$ cat config.mk
export PLATFORM = asap7
export DESIGN_NAME = inst_fetch_unit
export DESIGN_NICKNAME = d
export VERILOG_FILES = /design/src/rtl/inst_fetch_unit.sv
export SDC_FILE = /design/constraint.sdc
export NUM_CORES = 1
export LEC_CHECK = 0
export ABC_CLOCK_PERIOD_IN_PS = 280
export BUFFER_PORTS_ARGS = -buffer_cell BUFx2_ASAP7_75t_R
export CAP_MARGIN = 20
export CORE_ASPECT_RATIO = 0.9
export CORE_MARGIN = 2
export CORE_UTILIZATION = 52
export CORNER = TC
export DETAILED_ROUTE_END_ITERATION = 10
export PLACE_DENSITY = 0.78
export SLEW_MARGIN = 20
export SYNTH_ARGS = -nofsm -noshare
export SYNTH_HDL_FRONTEND = slang
export SYNTH_SLANG_ARGS = --single-unit
$ cat constraint.sdc
# times in ps, capacitances in fF
create_clock -name clock -period 280 [get_ports clock]
set_clock_uncertainty 10 [all_clocks]
set_input_delay 70 -clock clock [delete_from_list [all_inputs] [get_ports clock]]
set_output_delay 70 -clock clock [all_outputs]
set_load 2 [all_outputs]
$ cat src/rtl/inst_fetch_unit.sv
// Instruction fetch unit: issues sequential reads to instruction memory,
// captures responses into a small queue and presents the queue head to decode.
// Branch redirects reload the PC, flush the queue and drop any stale response.
// Optional: define INST_FETCH_PERF_EN to add issued-read and redirect counters.
module inst_fetch_unit #(
  parameter logic [15:0] RESET_PC = 16'h3000,
  parameter int          QDEPTH   = 2
) (
  input  logic        clock,
  input  logic        reset,
  input  logic        enable_fetch,
  input  logic        br_taken,
  input  logic [15:0] taddr,
  output logic [15:0] PC,
  output logic        instrmem_rd,
  input  logic [15:0] instr_dout,
  output logic        dec_valid,
  input  logic        dec_ready,
  output logic [15:0] dec_instr,
  output logic [15:0] dec_npc
`ifdef INST_FETCH_PERF_EN
  ,
  output logic [31:0] perf_fetch_cnt,
  output logic [31:0] perf_flush_cnt
`endif
);

  localparam int PW = (QDEPTH > 1) ? $clog2(QDEPTH) : 1;
  localparam int CW = PW + 2;
  localparam logic [PW:0]   QFULL = (PW+1)'(QDEPTH);
  localparam logic [CW-1:0] QD_C  = CW'(QDEPTH);

  typedef enum logic [1:0] {IDLE, RUN, REDIRECT} state_t;

  state_t        state_q, state_d;
  logic [15:0]   pc_q, pc_d;
  logic [15:0]   issue_pc_q;
  logic          inflight_q;
  logic [PW-1:0] wr_ptr_q, wr_ptr_d;
  logic [PW-1:0] rd_ptr_q, rd_ptr_d;
  logic [PW:0]   occ_q, occ_d;
  logic [15:0]   instr_mem_q [QDEPTH];
  logic [15:0]   npc_mem_q   [QDEPTH];

  logic          push;
  logic          pop;
  logic          full;
  logic [CW-1:0] credit;

  // A read slot is free when the queue plus the outstanding read leave room;
  // an entry leaving toward decode this cycle frees one slot immediately.
  assign dec_valid   = (occ_q != '0);
  assign pop         = dec_valid & dec_ready;
  assign full        = (occ_q == QFULL);
  assign credit      = QD_C - CW'(occ_q) - CW'(inflight_q) + CW'(pop);
  assign instrmem_rd = (state_q == RUN) && !br_taken && (credit != '0);
  // Responses landing in REDIRECT or alongside a redirect belong to the old path.
  assign push        = inflight_q && (state_q != REDIRECT) && !br_taken;
  assign PC          = pc_q;
  assign dec_instr   = dec_valid ? instr_mem_q[rd_ptr_q] : '0;
  assign dec_npc     = dec_valid ? npc_mem_q[rd_ptr_q]   : '0;

  // Next-state for the FSM, PC and queue bookkeeping; redirect wins over all.
  always_comb begin
    state_d  = state_q;
    pc_d     = pc_q;
    wr_ptr_d = wr_ptr_q;
    rd_ptr_d = rd_ptr_q;
    occ_d    = occ_q;
    if (br_taken) begin
      state_d  = REDIRECT;
      pc_d     = taddr;
      wr_ptr_d = '0;
      rd_ptr_d = '0;
      occ_d    = '0;
    end else begin
      case (state_q)
        IDLE:     if (enable_fetch) state_d = RUN;
        RUN:      if (!enable_fetch) state_d = IDLE;
        REDIRECT: state_d = enable_fetch ? RUN : IDLE;
        default:  state_d = IDLE;
      endcase
      if (instrmem_rd) pc_d = pc_q + 16'd1;
      if (push) wr_ptr_d = wr_ptr_q + PW'(1);
      if (pop)  rd_ptr_d = rd_ptr_q + PW'(1);
      case ({push, pop})
        2'b10:   occ_d = occ_q + (PW+1)'(1);
        2'b01:   occ_d = occ_q - (PW+1)'(1);
        default: occ_d = occ_q;
      endcase
    end
  end

  // Control state: FSM, PC, queue pointers/occupancy and the inflight flag.
  always_ff @(posedge clock or posedge reset) begin
    if (reset) begin
      state_q    <= IDLE;
      pc_q       <= RESET_PC;
      wr_ptr_q   <= '0;
      rd_ptr_q   <= '0;
      occ_q      <= '0;
      inflight_q <= 1'b0;
    end else begin
      state_q    <= state_d;
      pc_q       <= pc_d;
      wr_ptr_q   <= wr_ptr_d;
      rd_ptr_q   <= rd_ptr_d;
      occ_q      <= occ_d;
      inflight_q <= instrmem_rd;
    end
  end

  // Remember the address of the read in flight so its npc can be formed on return.
  always_ff @(posedge clock) begin
    if (instrmem_rd) issue_pc_q <= pc_q;
  end

  // Queue storage: write the returning instruction and its npc at the tail.
  always_ff @(posedge clock) begin
    if (push) begin
      instr_mem_q[wr_ptr_q] <= instr_dout;
      npc_mem_q[wr_ptr_q]   <= issue_pc_q + 16'd1;
    end
  end

  // Credit accounting must make a push into a full, non-draining queue impossible.
  queue_no_overflow: assert property (@(posedge clock) disable iff (reset)
    !(push && full && !pop));

`ifdef INST_FETCH_PERF_EN
  logic [31:0] fetch_cnt_q;
  logic [31:0] flush_cnt_q;

  // Free-running event counters for issued reads and redirects.
  always_ff @(posedge clock or posedge reset) begin
    if (reset) begin
      fetch_cnt_q <= '0;
      flush_cnt_q <= '0;
    end else begin
      if (instrmem_rd) fetch_cnt_q <= fetch_cnt_q + 32'd1;
      if (br_taken)    flush_cnt_q <= flush_cnt_q + 32'd1;
    end
  end

  assign perf_fetch_cnt = fetch_cnt_q;
  assign perf_flush_cnt = flush_cnt_q;
`endif

endmodule

## Word level (Yosys, flattened, before mapping)

Memories as Yosys holds them, arrays and structs flattened.
Index checks and enable logic that the tools add are counted.

| cells by class | value |
|---|---|
| muxes and demuxes | 17 |
| eq/ne operators | 7 |
| bitwise logic cells | 1 |
| reduce and logical (&&, ||, !) cells | 13 |
| $add $sub $neg | 9 |

Operators by type and width:

| cell | number |
|---|---|
| $mux W16 | 4 |
| $add A16 B1 Y16 const B | 2 |
| $mux W2 | 4 |
| $reduce_bool A2 Y1 | 4 |
| $mux W1 | 7 |
| $ne A3 B3 Y1 const B | 2 |
| $pmux W2 S3 | 1 |
| $reduce_bool A3 Y1 | 2 |
| $eq A2 B1 Y1 const B | 2 |
| $eq A2 B2 Y1 const B | 2 |
| $logic_and A1 B1 Y1 | 4 |
| $pmux W2 S2 | 1 |
| $add A3 B1 Y3 | 1 |
| $sub A2 B2 Y3 const A | 1 |
| $sub A3 B1 Y3 | 1 |
| $add A1 B1 Y1 const B | 2 |
| $add A2 B1 Y2 const B | 1 |
| $logic_not A2 Y1 | 1 |
| $ne A2 B2 Y1 const B | 1 |
| $reduce_and A2 Y1 | 1 |
| $sub A2 B1 Y2 const B | 1 |
| $and A1 B1 Y1 | 1 |
| $logic_not A1 Y1 | 1 |

| storage, ports and cells | value |
|---|---|
| bits of input ports | 37 |
| memory bits (writable) | 64 |
| logic and storage cells | 56 |
| register bits after elaboration | 39 |
| memories | 2 |
| output and inout bits | 50 |

Memories:

| memory | depth | bits a word | rd ports | clocked after Yosys merged registers in | wr ports | line | text |
|---|---|---|---|---|---|---|---|
| instr_mem_q | 2 | 16 | 1 | 0 | 1 | 42 | `logic [15:0] instr_mem_q [QDEPTH];` |
| npc_mem_q | 2 | 16 | 1 | 0 | 1 | 43 | `logic [15:0] npc_mem_q [QDEPTH];` |

## Longest topological paths before layout

Gate-level depths: netlist of run 1.

| logic depth | value |
|---|---|
| depth after elaboration | 7 |
| depth in mapped cells | 8 |

## Least setup slack after synthesis of run 1

OpenSTA, ideal clock, no wires.

| timing | value |
|---|---|
| path kind | in2out |
| from | input dec_ready |
| to | output instrmem_rd |
| stages | 6 |
| setup slack | -30.8 ps |
| data arrival time | 230.8 ps |
| path buffers | 1 |
| cell sequence | BUFx3 XOR2x2 AND3x2 NOR2x2 NAND2x2 INVx2 |

| on the way | value |
|---|---|
| longest elaborated chain between the ends | 4 |

RTL lines:

| what | line | text |
|---|---|---|
| start, declared | 18 | `input logic dec_ready,` |
| $and A1 B1 Y1 | 53 | `assign pop = dec_valid & dec_ready;` |
| $add A3 B1 Y3 | 55 | `assign credit = QD_C - CW'(occ_q) - CW'(inflight_q) + CW'(pop);` |
| $reduce_bool A3 Y1 | 56 | `assign instrmem_rd = (state_q == RUN) && !br_taken && (credit != '0);` |
| $logic_and A1 B1 Y1 | 56 |  |
| end, declared | 15 | `output logic instrmem_rd,` |

No other way between the ends.

## Worst setup path after layout of run 1

| timing | value |
|---|---|
| from | register occ_q[1] |
| to | output instrmem_rd |

| on the way | value |
|---|---|
| longest elaborated chain between the ends | 5 |
| elaborated cells on any way between the ends | 7 |
| those cells by class | add/sub (3); bitwise (1); reduce/logical (3) |

RTL lines:

| what | line | text |
|---|---|---|
| start, declared | 41 | `logic [PW:0] occ_q, occ_d;` |
| start signal, assigned | 101 | `occ_q <= '0;` |
| start signal, assigned | 108 | `occ_q <= occ_d;` |
| $sub A2 B2 Y3 or $reduce_bool A2 Y1 (tied branches) | 55, 52 |  |
| $sub A3 B1 Y3 or $and A1 B1 Y1 (tied branches) | 55, 53 |  |
| $add A3 B1 Y3 (*) | 55 |  |
| $reduce_bool A3 Y1 (*) | 56 |  |
| $logic_and A1 B1 Y1 (*) | 56 |  |

Every way passes the cells marked *; elsewhere a longest branch is shown, timed or not.

==> reports/results.ini, run 1 <==
[cts]
clkLatencyLatePin_ps = 68
htreeDepth = 3
cts_buffers = 9
clockBufferDepth = 2
cts_tree = built
root_buffer = BUFx4
clock_sinks = 103
clkTransAtPathRegs_ps = 31

[outcome]
violations = setup timing
status = finished, violations left

[critical_path]
timing.rr.start = occ_q[1]
critPathSlowestCell = DFFASRHQNx1
worstSetupPathType = reg -> out
cp-end-kind = output port
cp_slowest_stage_delay_ps = 77
path_delay_family = flip-flops
startpoint = occ_q[1]
crit_buf_inv = 3
arrival_ps = 269
cp_data_required_time_ps = 200
crit_chain = INVx1, AND3x1, OAI21x1, NAND2x2, INVx3, BUFx6f
reg2reg_slack_ps = -8
crit_fanout = 4
worstSetupStartpointType = flip-flop

[floorplan]
io_pins = 87
start_util_pct = 54.0
die_area_um2 = 258
die_h_um = 15.4
core_um2 = 140
rows = 41
fp.dieW_um = 16.7

[final_layout]
layout_commonest_cell = BUFx3
area_delta_synth_final_pct = 26.6
diodes = 0
final_layout_size_suffix_gt1_share_pct = 46.1
layout_common_cells = BUFx3 (88), DFFHQNx1 (80), AO21x1 (55)
fin_nets = 782

[routing]
drc = 0
drt-initial-drc-count = 164
vias = 5761
dr.pass1.iters = 4
routed_wl_um = 1670
viasPerCell = 6.93
detail_route.wl_per_cell_um = 2.01
drtAntennaViolNets = 0

[global_route]
grt_first_pass_wirelength_um = 2630
grt_usage_pct = 7.65
grt_max_degree = 43
overflow = 0
grt_pass1_vias = 5405

[timing]
hold_viol = 0
worstMarginPinSlew_ps = 79.7
rsz0062_at_grt = true
setup_viol = 60
fmax_ghz = 2.87
fin_ws_ps = -68.8
period_needed_ps = 349
slew_viol_final = 0
max-slew-margin-rel_pct = 75.1
min_period_over_period_pct = 125

[placed_design]
portBuffers = 86
dp_hpwl_um = 1170
pre_cts_slack_ps = -21.5
place_congestion = 0.575

[power_and_ir_drop]
peakVddDrop_uv = 4980
p_leak_nw = 96.1
power.total_mw = 1.13
pwr_density_cell_nw_per_um2 = 11800

[yosys]
synth_top_flop_cell = DFFHQNx1
synthSimpleGateAreaFrac_pct = 23.4
synth_area_um2 = 75.6
synth-seq-area-share_pct = 42.4
async_reset_ff_share_pct = 22.3
postSynthCellCount = 575
synth_xor_area_share_pct = 3.20
ys_warn_count = 1
synthDistinctLibCells = 35
syn_area_per_cell_um2 = 0.131
ys_ff_latch = 103
synth_adder_area_share_pct = 0
synth_compound_area_share_pct = 23.4
synth_comb_area_leader = simple AND/OR/NAND/NOR gates

[hold_path]
hp-class = in -> reg
worstHoldStart = instr_dout[15]

[run]
drv_cap = 0

## routing by layer
layer	routed length, µm	share of wire, %	vias to the layer above	global-route usage (%)
M5	73	4.4	0	2.56
M6	0	0	0	0
M4	195	12	85	3.53
M2	561	34	3058	15.8
M7	0	0	-	0
M3	841	50	364	15.4
M1	-	-	2254	-
## report_power, final
| group | internal (mW) | switching [mW] |
|---|---|---|
| Combinational | 0.188 | 0.139 |
| Clock | 0.0736 | 0.145 |
| Sequential | 0.523 | 0.0560 |
| Total | 0.785 | 0.340 |
## final cells by class
cell class	instances	area [µm²]
clock buffer	10	1.02
clock inverter	5	0.423
fill	708	44.2
inverter	59	2.83
multi-input combinational	371	38.0
sequential	103	32.0
tap	82	2.39
tie	23	1.01
timing repair buffer	178	17.9
## cell usage after synthesis, types with 12 or more instances
library cell	count	share of area, %
DFFHQNx1	80	31
INVx1	58	3.4
AO21x1	56	6.5
NAND2x1	51	5.9
AND2x2	45	5.2
OA211x2	39	6.0
BUFx2	37	3.6
NOR2x1	26	3.0
OA21x2	24	3.2
AND3x1	23	2.7
DFFASRHQNx1	23	12
OR3x1	19	2.2
AOI21x1	18	2.8
OR4x1	12	1.6
XOR2x2	12	2.5
## registers in the layout, indices dropped and copies added, names as in the netlist
register	flops
occ_q	2
issue_pc_q	16
npc_mem_q	32
wr_ptr_q	1
PC	16
state_q	2
rd_ptr_q	1
instr_mem_q	32
inflight_q	1
## worst paths after layout
| kind | endpoint | cells past startpoint |
|---|---|---|
| setup / recovery | instrmem_rd | 6 |
| hold / removal | instr_mem_q[0][15] | 2 |
| setup reg to reg | PC[7] | 8 |
| hold reg to reg | npc_mem_q[0][1] | 1 |
| max in group asynchronous | PC[12] | 4 |
| min in group asynchronous | state_q[1] | 3 |
## logic make-up after synthesis
kind of cell	Yosys count
flip-flops	103
AND/OR/NAND/NOR	195
AO/OA/AOI/OAI	161
buffers and inverters	100
XOR/XNOR	15
other	1
## stage by stage
| step | hold WS, ps | instance area [µm²] | util [%] | instances | TNS, ps |
|---|---|---|---|---|---|
| 2_1_floorplan | 42.1 | 76.9 | - | 597 | -107 |
| 3_3_place_gp | 43.6 | 88.1 | 63.0 | 785 | -357 |
| 5_1_grt | 4.73 | 95.7 | 68.4 | 831 | -2683 |
| 6_report | 9.67 | 95.7 | 68.4 | 831 | -2140 |
| 4_1_cts | 2.03 | 93.6 | 66.9 | 815 | -2101 |
| 3_5_place_dp | 44.6 | 88.1 | 63.0 | 785 | -428 |
## what timing repair did
action | 4_1_cts | 5_1_grt
cloned | 1 | 2
resized for setup | 80 | 30
hold endpoints to repair | 0 | 3
hold buffers | 0 | 1
pin swaps | 5 | 10
endpoints found under the setup margin | 65 | 84
setup buffers | 15 | 13
Power figures use the tool's default switching activity.
==> run 2, diff against run 1 <==
--- a/config.mk
+++ b/config.mk
@@ -9,11 +9,13 @@
 export BUFFER_PORTS_ARGS = -buffer_cell BUFx2_ASAP7_75t_R
 export CAP_MARGIN = 20
 export CORE_ASPECT_RATIO = 0.9
-export CORE_MARGIN = 2
+export CORE_MARGIN = 1.2
 export CORE_UTILIZATION = 52
 export CORNER = TC
 export DETAILED_ROUTE_END_ITERATION = 10
+export HOLD_SLACK_MARGIN = 6.0
 export PLACE_DENSITY = 0.78
+export RECOVER_POWER = 100
 export SLEW_MARGIN = 20
 export SYNTH_ARGS = -nofsm -noshare
 export SYNTH_HDL_FRONTEND = slang
==> run 2 against run 1 <==
  * The run still ends with setup timing unresolved
  * Flip-flop and latch count unchanged
  * Critical path type unchanged
  * Global-route usage up 1.6 points
  * First-iteration DRC count up 15%
  * Via count up 2.4%
  * Highest routed layer unchanged
  * Die area down 19%
  * Critical path depth down 2
  * Non-clock buffer count up 15
  * Final cell count up 1.8%
  * Sequential power about the same
  * Largest cell class unchanged
  * Critical endpoint is now dec_npc[14]
  * Wire length down 2.9%
  * Clock-buffer cell count up 2
==> reports/results.ini, run 2 (same netlist as run 1, synthesis figures left out) <==
[final_layout]
layout_common_cells = BUFx3 (84), DFFHQNx1 (80), BUFx2 (59)
diodes = 0
layout_commonest_cell = BUFx3
final_layout_size_suffix_gt1_share_pct = 47.0
area_delta_synth_final_pct = 29.9
fin_nets = 797
ff_latch_area_um2 = 32.0
multiInputGateArea_um2 = 37.9
fin_util_pct = 70.2
fillCellCount = 672
reg.largest.list = instr_mem_q: 32 flops, npc_mem_q: 32 flops

[routing]
vias = 5897
viasPerCell = 6.97
detail_route.wl_per_cell_um = 1.92
drtAntennaViolNets = 0
routed_wl_um = 1620
drt-initial-drc-count = 188
drc = 0
dr.pass1.iters = 5

[floorplan]
io_pins = 87
die_h_um = 13.8
fp.dieW_um = 15.1
rows = 41
core_um2 = 140
start_util_pct = 54.0
die_area_um2 = 209

[critical_path]
cp_slowest_stage_delay_ps = 74
crit_chain = NAND2x1, BUFx6f, OA211x2, BUFx6f
critPathSlowestCell = DFFASRHQNx1
crit_top_cell = BUFx6f
crit_fanout = 25
worstSetupPathType = reg -> out
cp-end-kind = output port
reg2reg_slack_ps = -8
worstSetupStartpointType = flip-flop
arrival_ps = 268
cp_data_required_time_ps = 200

[timing]
hold_viol = 0
fmax_ghz = 2.88
rsz0062_at_grt = true
period_needed_ps = 348
worstMarginPinSlew_ps = 93.5
fin_ws_ps = -67.7
max-slew-margin-rel_pct = 70.8
slew_viol_final = 0
min_period_over_period_pct = 124
setup_viol = 55

[power_and_ir_drop]
switchingPower_uw = 352
peakVddDrop_uv = 7420
p_int_uw = 891
pwr-share-clk_pct = 26.1
p_leak_nw = 99.5
pwr_density_cell_nw_per_um2 = 12700
pwr-share-seq_pct = 46.6
combPwrFrac_pct = 27.2
swShare_pct = 28.3

[cts]
clkLatencyLatePin_ps = 68
clockBufferDepth = 2
clock_sinks = 103
htreeDepth = 3
root_buffer = BUFx4
cts_tree = built
clkTransAtPathRegs_ps = 30
cts_buffers = 9

[global_route]
grt_usage_pct = 9.29
overflow = 0
grt_pass1_vias = 5441
grt_max_degree = 33
grt_first_pass_wirelength_um = 2550

[outcome]
status = finished, violations left
violations = setup timing

[placed_design]
dp_hpwl_um = 1130
portBuffers = 86
pre_cts_slack_ps = -25.0
place_congestion = 0.564

[run]
drv_cap = 0

[hold_path]
hp-class = in -> reg

-- run 2: changes by cell type in the layout (fill, tap and decap cells not counted), sizes merged --
cell     change
INV          -3
CKINVDC      +1
BUF         +17
-- run 2: metrics by stage --
step / hold slack (ps) / setup TNS, ps / instance area (µm²) / power (mW) / instances
after global routing: 6.24 / -2677 / 98.2 / 1.28 / 846
after floorplan: 42.1 / -107 / 76.9 / 0.825 / 597
final: 10.4 / -2146 / 98.2 / 1.24 / 846
after detailed placement: 44.9 / -507 / 88.3 / 0.901 / 786
after CTS: 7.91 / -2129 / 95.0 / 1.22 / 817
after global placement: 43.5 / -396 / 88.3 / 0.894 / 786
-- run 2: power groups by stage --
stage / Combinational, mW / Sequential, mW / Clock [mW]
6_report: 0.339 / 0.579 / 0.325
5_1_grt: 0.354 / 0.584 / 0.340
4_1_cts: 0.316 / 0.579 / 0.327
3_5_place_dp: 0.304 / 0.597 / 0
3_3_place_gp: 0.299 / 0.595 / 0
2_1_floorplan: 0.221 / 0.604 / 0
-- run 2: final timing paths --
check	cells past startpoint	endpoint	from
max in group asynchronous	4	occ_q[0]	reset
worst min register to register	1	npc_mem_q[0][1]	npc_mem_q[0][1]
min in group asynchronous	3	PC[14]	reset
worst max register to register	6	PC[8]	inflight_q
worst max-delay path	4	dec_npc[14]	occ_q[0]
worst min-delay path	2	instr_mem_q[0][9]	instr_dout[9]
-- run 2: area by class of cell --
type                            count  share of cell area [%]
Timing Repair Buffer              193                    19.6
Tie cell                           23                    1.02
Tap cell                           82                    2.43
Clock buffer                       12                    2.27
Multi-Input combinational cell    371                    38.6
Clock inverter                      3                   0.520
Sequential cell                   103                    32.6
Inverter                           59                    2.88
-- run 2: worst max-delay path: cells and delay by family (launching register included) --
kind / cells / cell delay [ps]
buf+inv: 2 / 49
flops: 1 / 74
simple gates: 1 / 26
compound gates: 1 / 45
-- run 2: repair_timing --
item,in CTS,in global routing
hold buffers,1,10
endpoints found under the hold margin,6,10
setup endpoints to repair,64,77
pin swaps,7,7
setup buffers,13,19
gates resized for setup,73,37
gates cloned,3,0
-- run 2: metal layers --
metal  GRT usage [%]  wire length, µm  vias to the layer above
M6                 0                0                        0
M7                 0                0                        -
M4              2.96              154                       75
M3              19.3              843                      386
M1                 -                -                     2285
M2              20.2              559                     3151
M5              2.83               64                        0
==> run 3, diff against run 2 <==
--- a/config.mk
+++ b/config.mk
@@ -5,16 +5,16 @@
 export SDC_FILE = /design/constraint.sdc
 export NUM_CORES = 1
 export LEC_CHECK = 0
-export ABC_CLOCK_PERIOD_IN_PS = 280
+export ABC_CLOCK_PERIOD_IN_PS = 370
 export BUFFER_PORTS_ARGS = -buffer_cell BUFx2_ASAP7_75t_R
 export CAP_MARGIN = 20
 export CORE_ASPECT_RATIO = 0.9
 export CORE_MARGIN = 1.2
-export CORE_UTILIZATION = 52
+export CORE_UTILIZATION = 58
 export CORNER = TC
 export DETAILED_ROUTE_END_ITERATION = 10
 export HOLD_SLACK_MARGIN = 6.0
-export PLACE_DENSITY = 0.78
+export PLACE_DENSITY = 0.82
 export RECOVER_POWER = 100
 export SLEW_MARGIN = 20
 export SYNTH_ARGS = -nofsm -noshare
==> constraint.sdc (replaced) <==
# times in ps, capacitances in fF
create_clock -name clock -period 370 [get_ports clock]
set_clock_uncertainty 10 [all_clocks]
set_input_delay 92.5 -clock clock [delete_from_list [all_inputs] [get_ports clock]]
set_output_delay 92.5 -clock clock [all_outputs]
set_load 2 [all_outputs]
==> run 3 against run 2 <==
  * The flow now finishes without violations
  * Clock power shrank 45%
  * Sequential power fell by 22%
  * Utilization fell by 0.51 points
  * Clock-buffer cell count is the same
  * Hold slack improved by 21 ps
  * Global-route usage barely moved
  * Critical path type unchanged
  * Sequential share of layout area is 3.8 points higher
  * Via count is 6.6% lower
==> reports/results.ini, run 3 (same netlist as run 1, synthesis figures left out) <==
[power_and_ir_drop]
power.total_uw = 826
p_leak_nw = 80.1
peakVddDrop_uv = 3560
pwr_density_cell_nw_per_um2 = 9390

[timing]
slew_viol_final = 0
holdWs_ps = 31.8
rsz0062_at_grt = true
fmax_ghz = 2.71
max-slew-margin-rel_pct = 38.8
worstMarginPinSlew_ps = 196
hold_viol = 0
tns_ps = 0
setup_viol = 0
min_period_over_period_pct = 99.9
fin_ws_ps = 0.365
period_needed_ps = 370

[cts]
cts_buffers = 9
cts_tree = built
clock_sinks = 103
root_buffer = BUFx4
clockBufferDepth = 2
clkTransAtPathRegs_ps = 29
htreeDepth = 3
postCtsHoldBufs = 0
clkLatencyLatePin_ps = 67

[floorplan]
start_util_pct = 59.9
rows = 39
io_pins = 87
die_h_um = 13.2
core_um2 = 126
fp.dieW_um = 14.4
die_area_um2 = 191

[final_layout]
design_area_um2 = 88.0
ff_latch_area_um2 = 32.0
fillCellCount = 659
fin_nets = 723
final_layout_size_suffix_gt1_share_pct = 40.1
diodes = 0
multiInputGateArea_um2 = 38.1
layout_common_cells = DFFHQNx1 (80), BUFx2 (74), INVx1 (57)
layout_commonest_cell = DFFHQNx1
reg.largest.list = instr_mem_q: 32 flops, npc_mem_q: 32 flops
final_cells = 769
fin_util_pct = 69.7
area_delta_synth_final_pct = 16.4

[critical_path]
crit_fanout = 3
cp_slowest_stage_delay_ps = 73
critPathSlowestCell = DFFASRHQNx1
cp_data_required_time_ps = 268
worstSetupStartpointType = flip-flop
worstSetupPathType = reg -> out
cp-end-kind = output port
arrival_ps = 267
crit_chain = BUFx3, INVx2, AND3x4, OAI21x1, NAND2x2, INVx3, BUFx6f

[placed_design]
placed_cell_area_um2 = 83.8
dp.cells = 738
place_congestion = 0.548
portBuffers = 86
pre_cts_slack_ps = 11.2
dp_hpwl_um = 1010

[global_route]
overflow = 0
grt_first_pass_wirelength_um = 2350
grt_max_degree = 54
grt_usage_pct = 9.30
grt_pass1_vias = 5192

[outcome]
status = complete, no violations

[routing]
drt-initial-drc-count = 145
viasPerCell = 7.16
drtAntennaViolNets = 0
routed_wl_um = 1510
vias = 5506
detail_route.wl_per_cell_um = 1.96
dr.pass1.iters = 4
drc = 0

[run]
drv_cap = 0

[hold_path]
hp-class = in -> reg

[run 3: area by class of cell]
| class | count | share of cell area, % |
|---|---|---|
| well taps | 78 | 2.58 |
| inverters | 59 | 2.98 |
| flip-flops and latches | 103 | 36.4 |
| clock buffers | 12 | 1.54 |
| multi-input cells | 371 | 43.2 |
| clock inverters | 4 | 0.381 |
| repair buffers | 119 | 11.7 |
| tie cells | 23 | 1.14 |
[run 3: routing by layer]
metal / track usage (%) / wire length [µm] / vias up
M7: 0 / 0 / -
M6: 0 / 0 / 0
M5: 3.31 / 63 / 0
M4: 3.04 / 146 / 77
M3: 19.5 / 768 / 348
M2: 19.5 / 532 / 2944
M1: - / - / 2137
[run 3: critical path: cells and delay by family, from the launching register on]
kind	cells	cell delay, ps
flops	1	73
buf+inv	4	65
simple gates	2	44
compound gates	1	17
[run 3: power by group]
group	internal [mW]	switching (mW)
logic	0.113	0.0840
clock network	0.0704	0.109
registers	0.396	0.0536
[run 3: path summary, 6_finish.rpt]
kind	from	end	slack, ps	cells past startpoint
max	inflight_q	instrmem_rd	0.4	7
min	taddr[13]	PC[13]	32	3
max reg2reg	state_q[1]	instr_mem_q[0][1]	40	6
min reg2reg	npc_mem_q[0][1]	npc_mem_q[0][1]	43	1
max in group asynchronous	reset	PC[7]	207	3
min in group asynchronous	reset	wr_ptr_q	51	2
[run 3: what timing repair did]
action / CTS / global route
gates cloned: 0 / 4
setup endpoints to repair: 33 / 29
gates resized for setup: 13 / 36
setup buffers: 7 / 4
pin swaps: 4 / 2
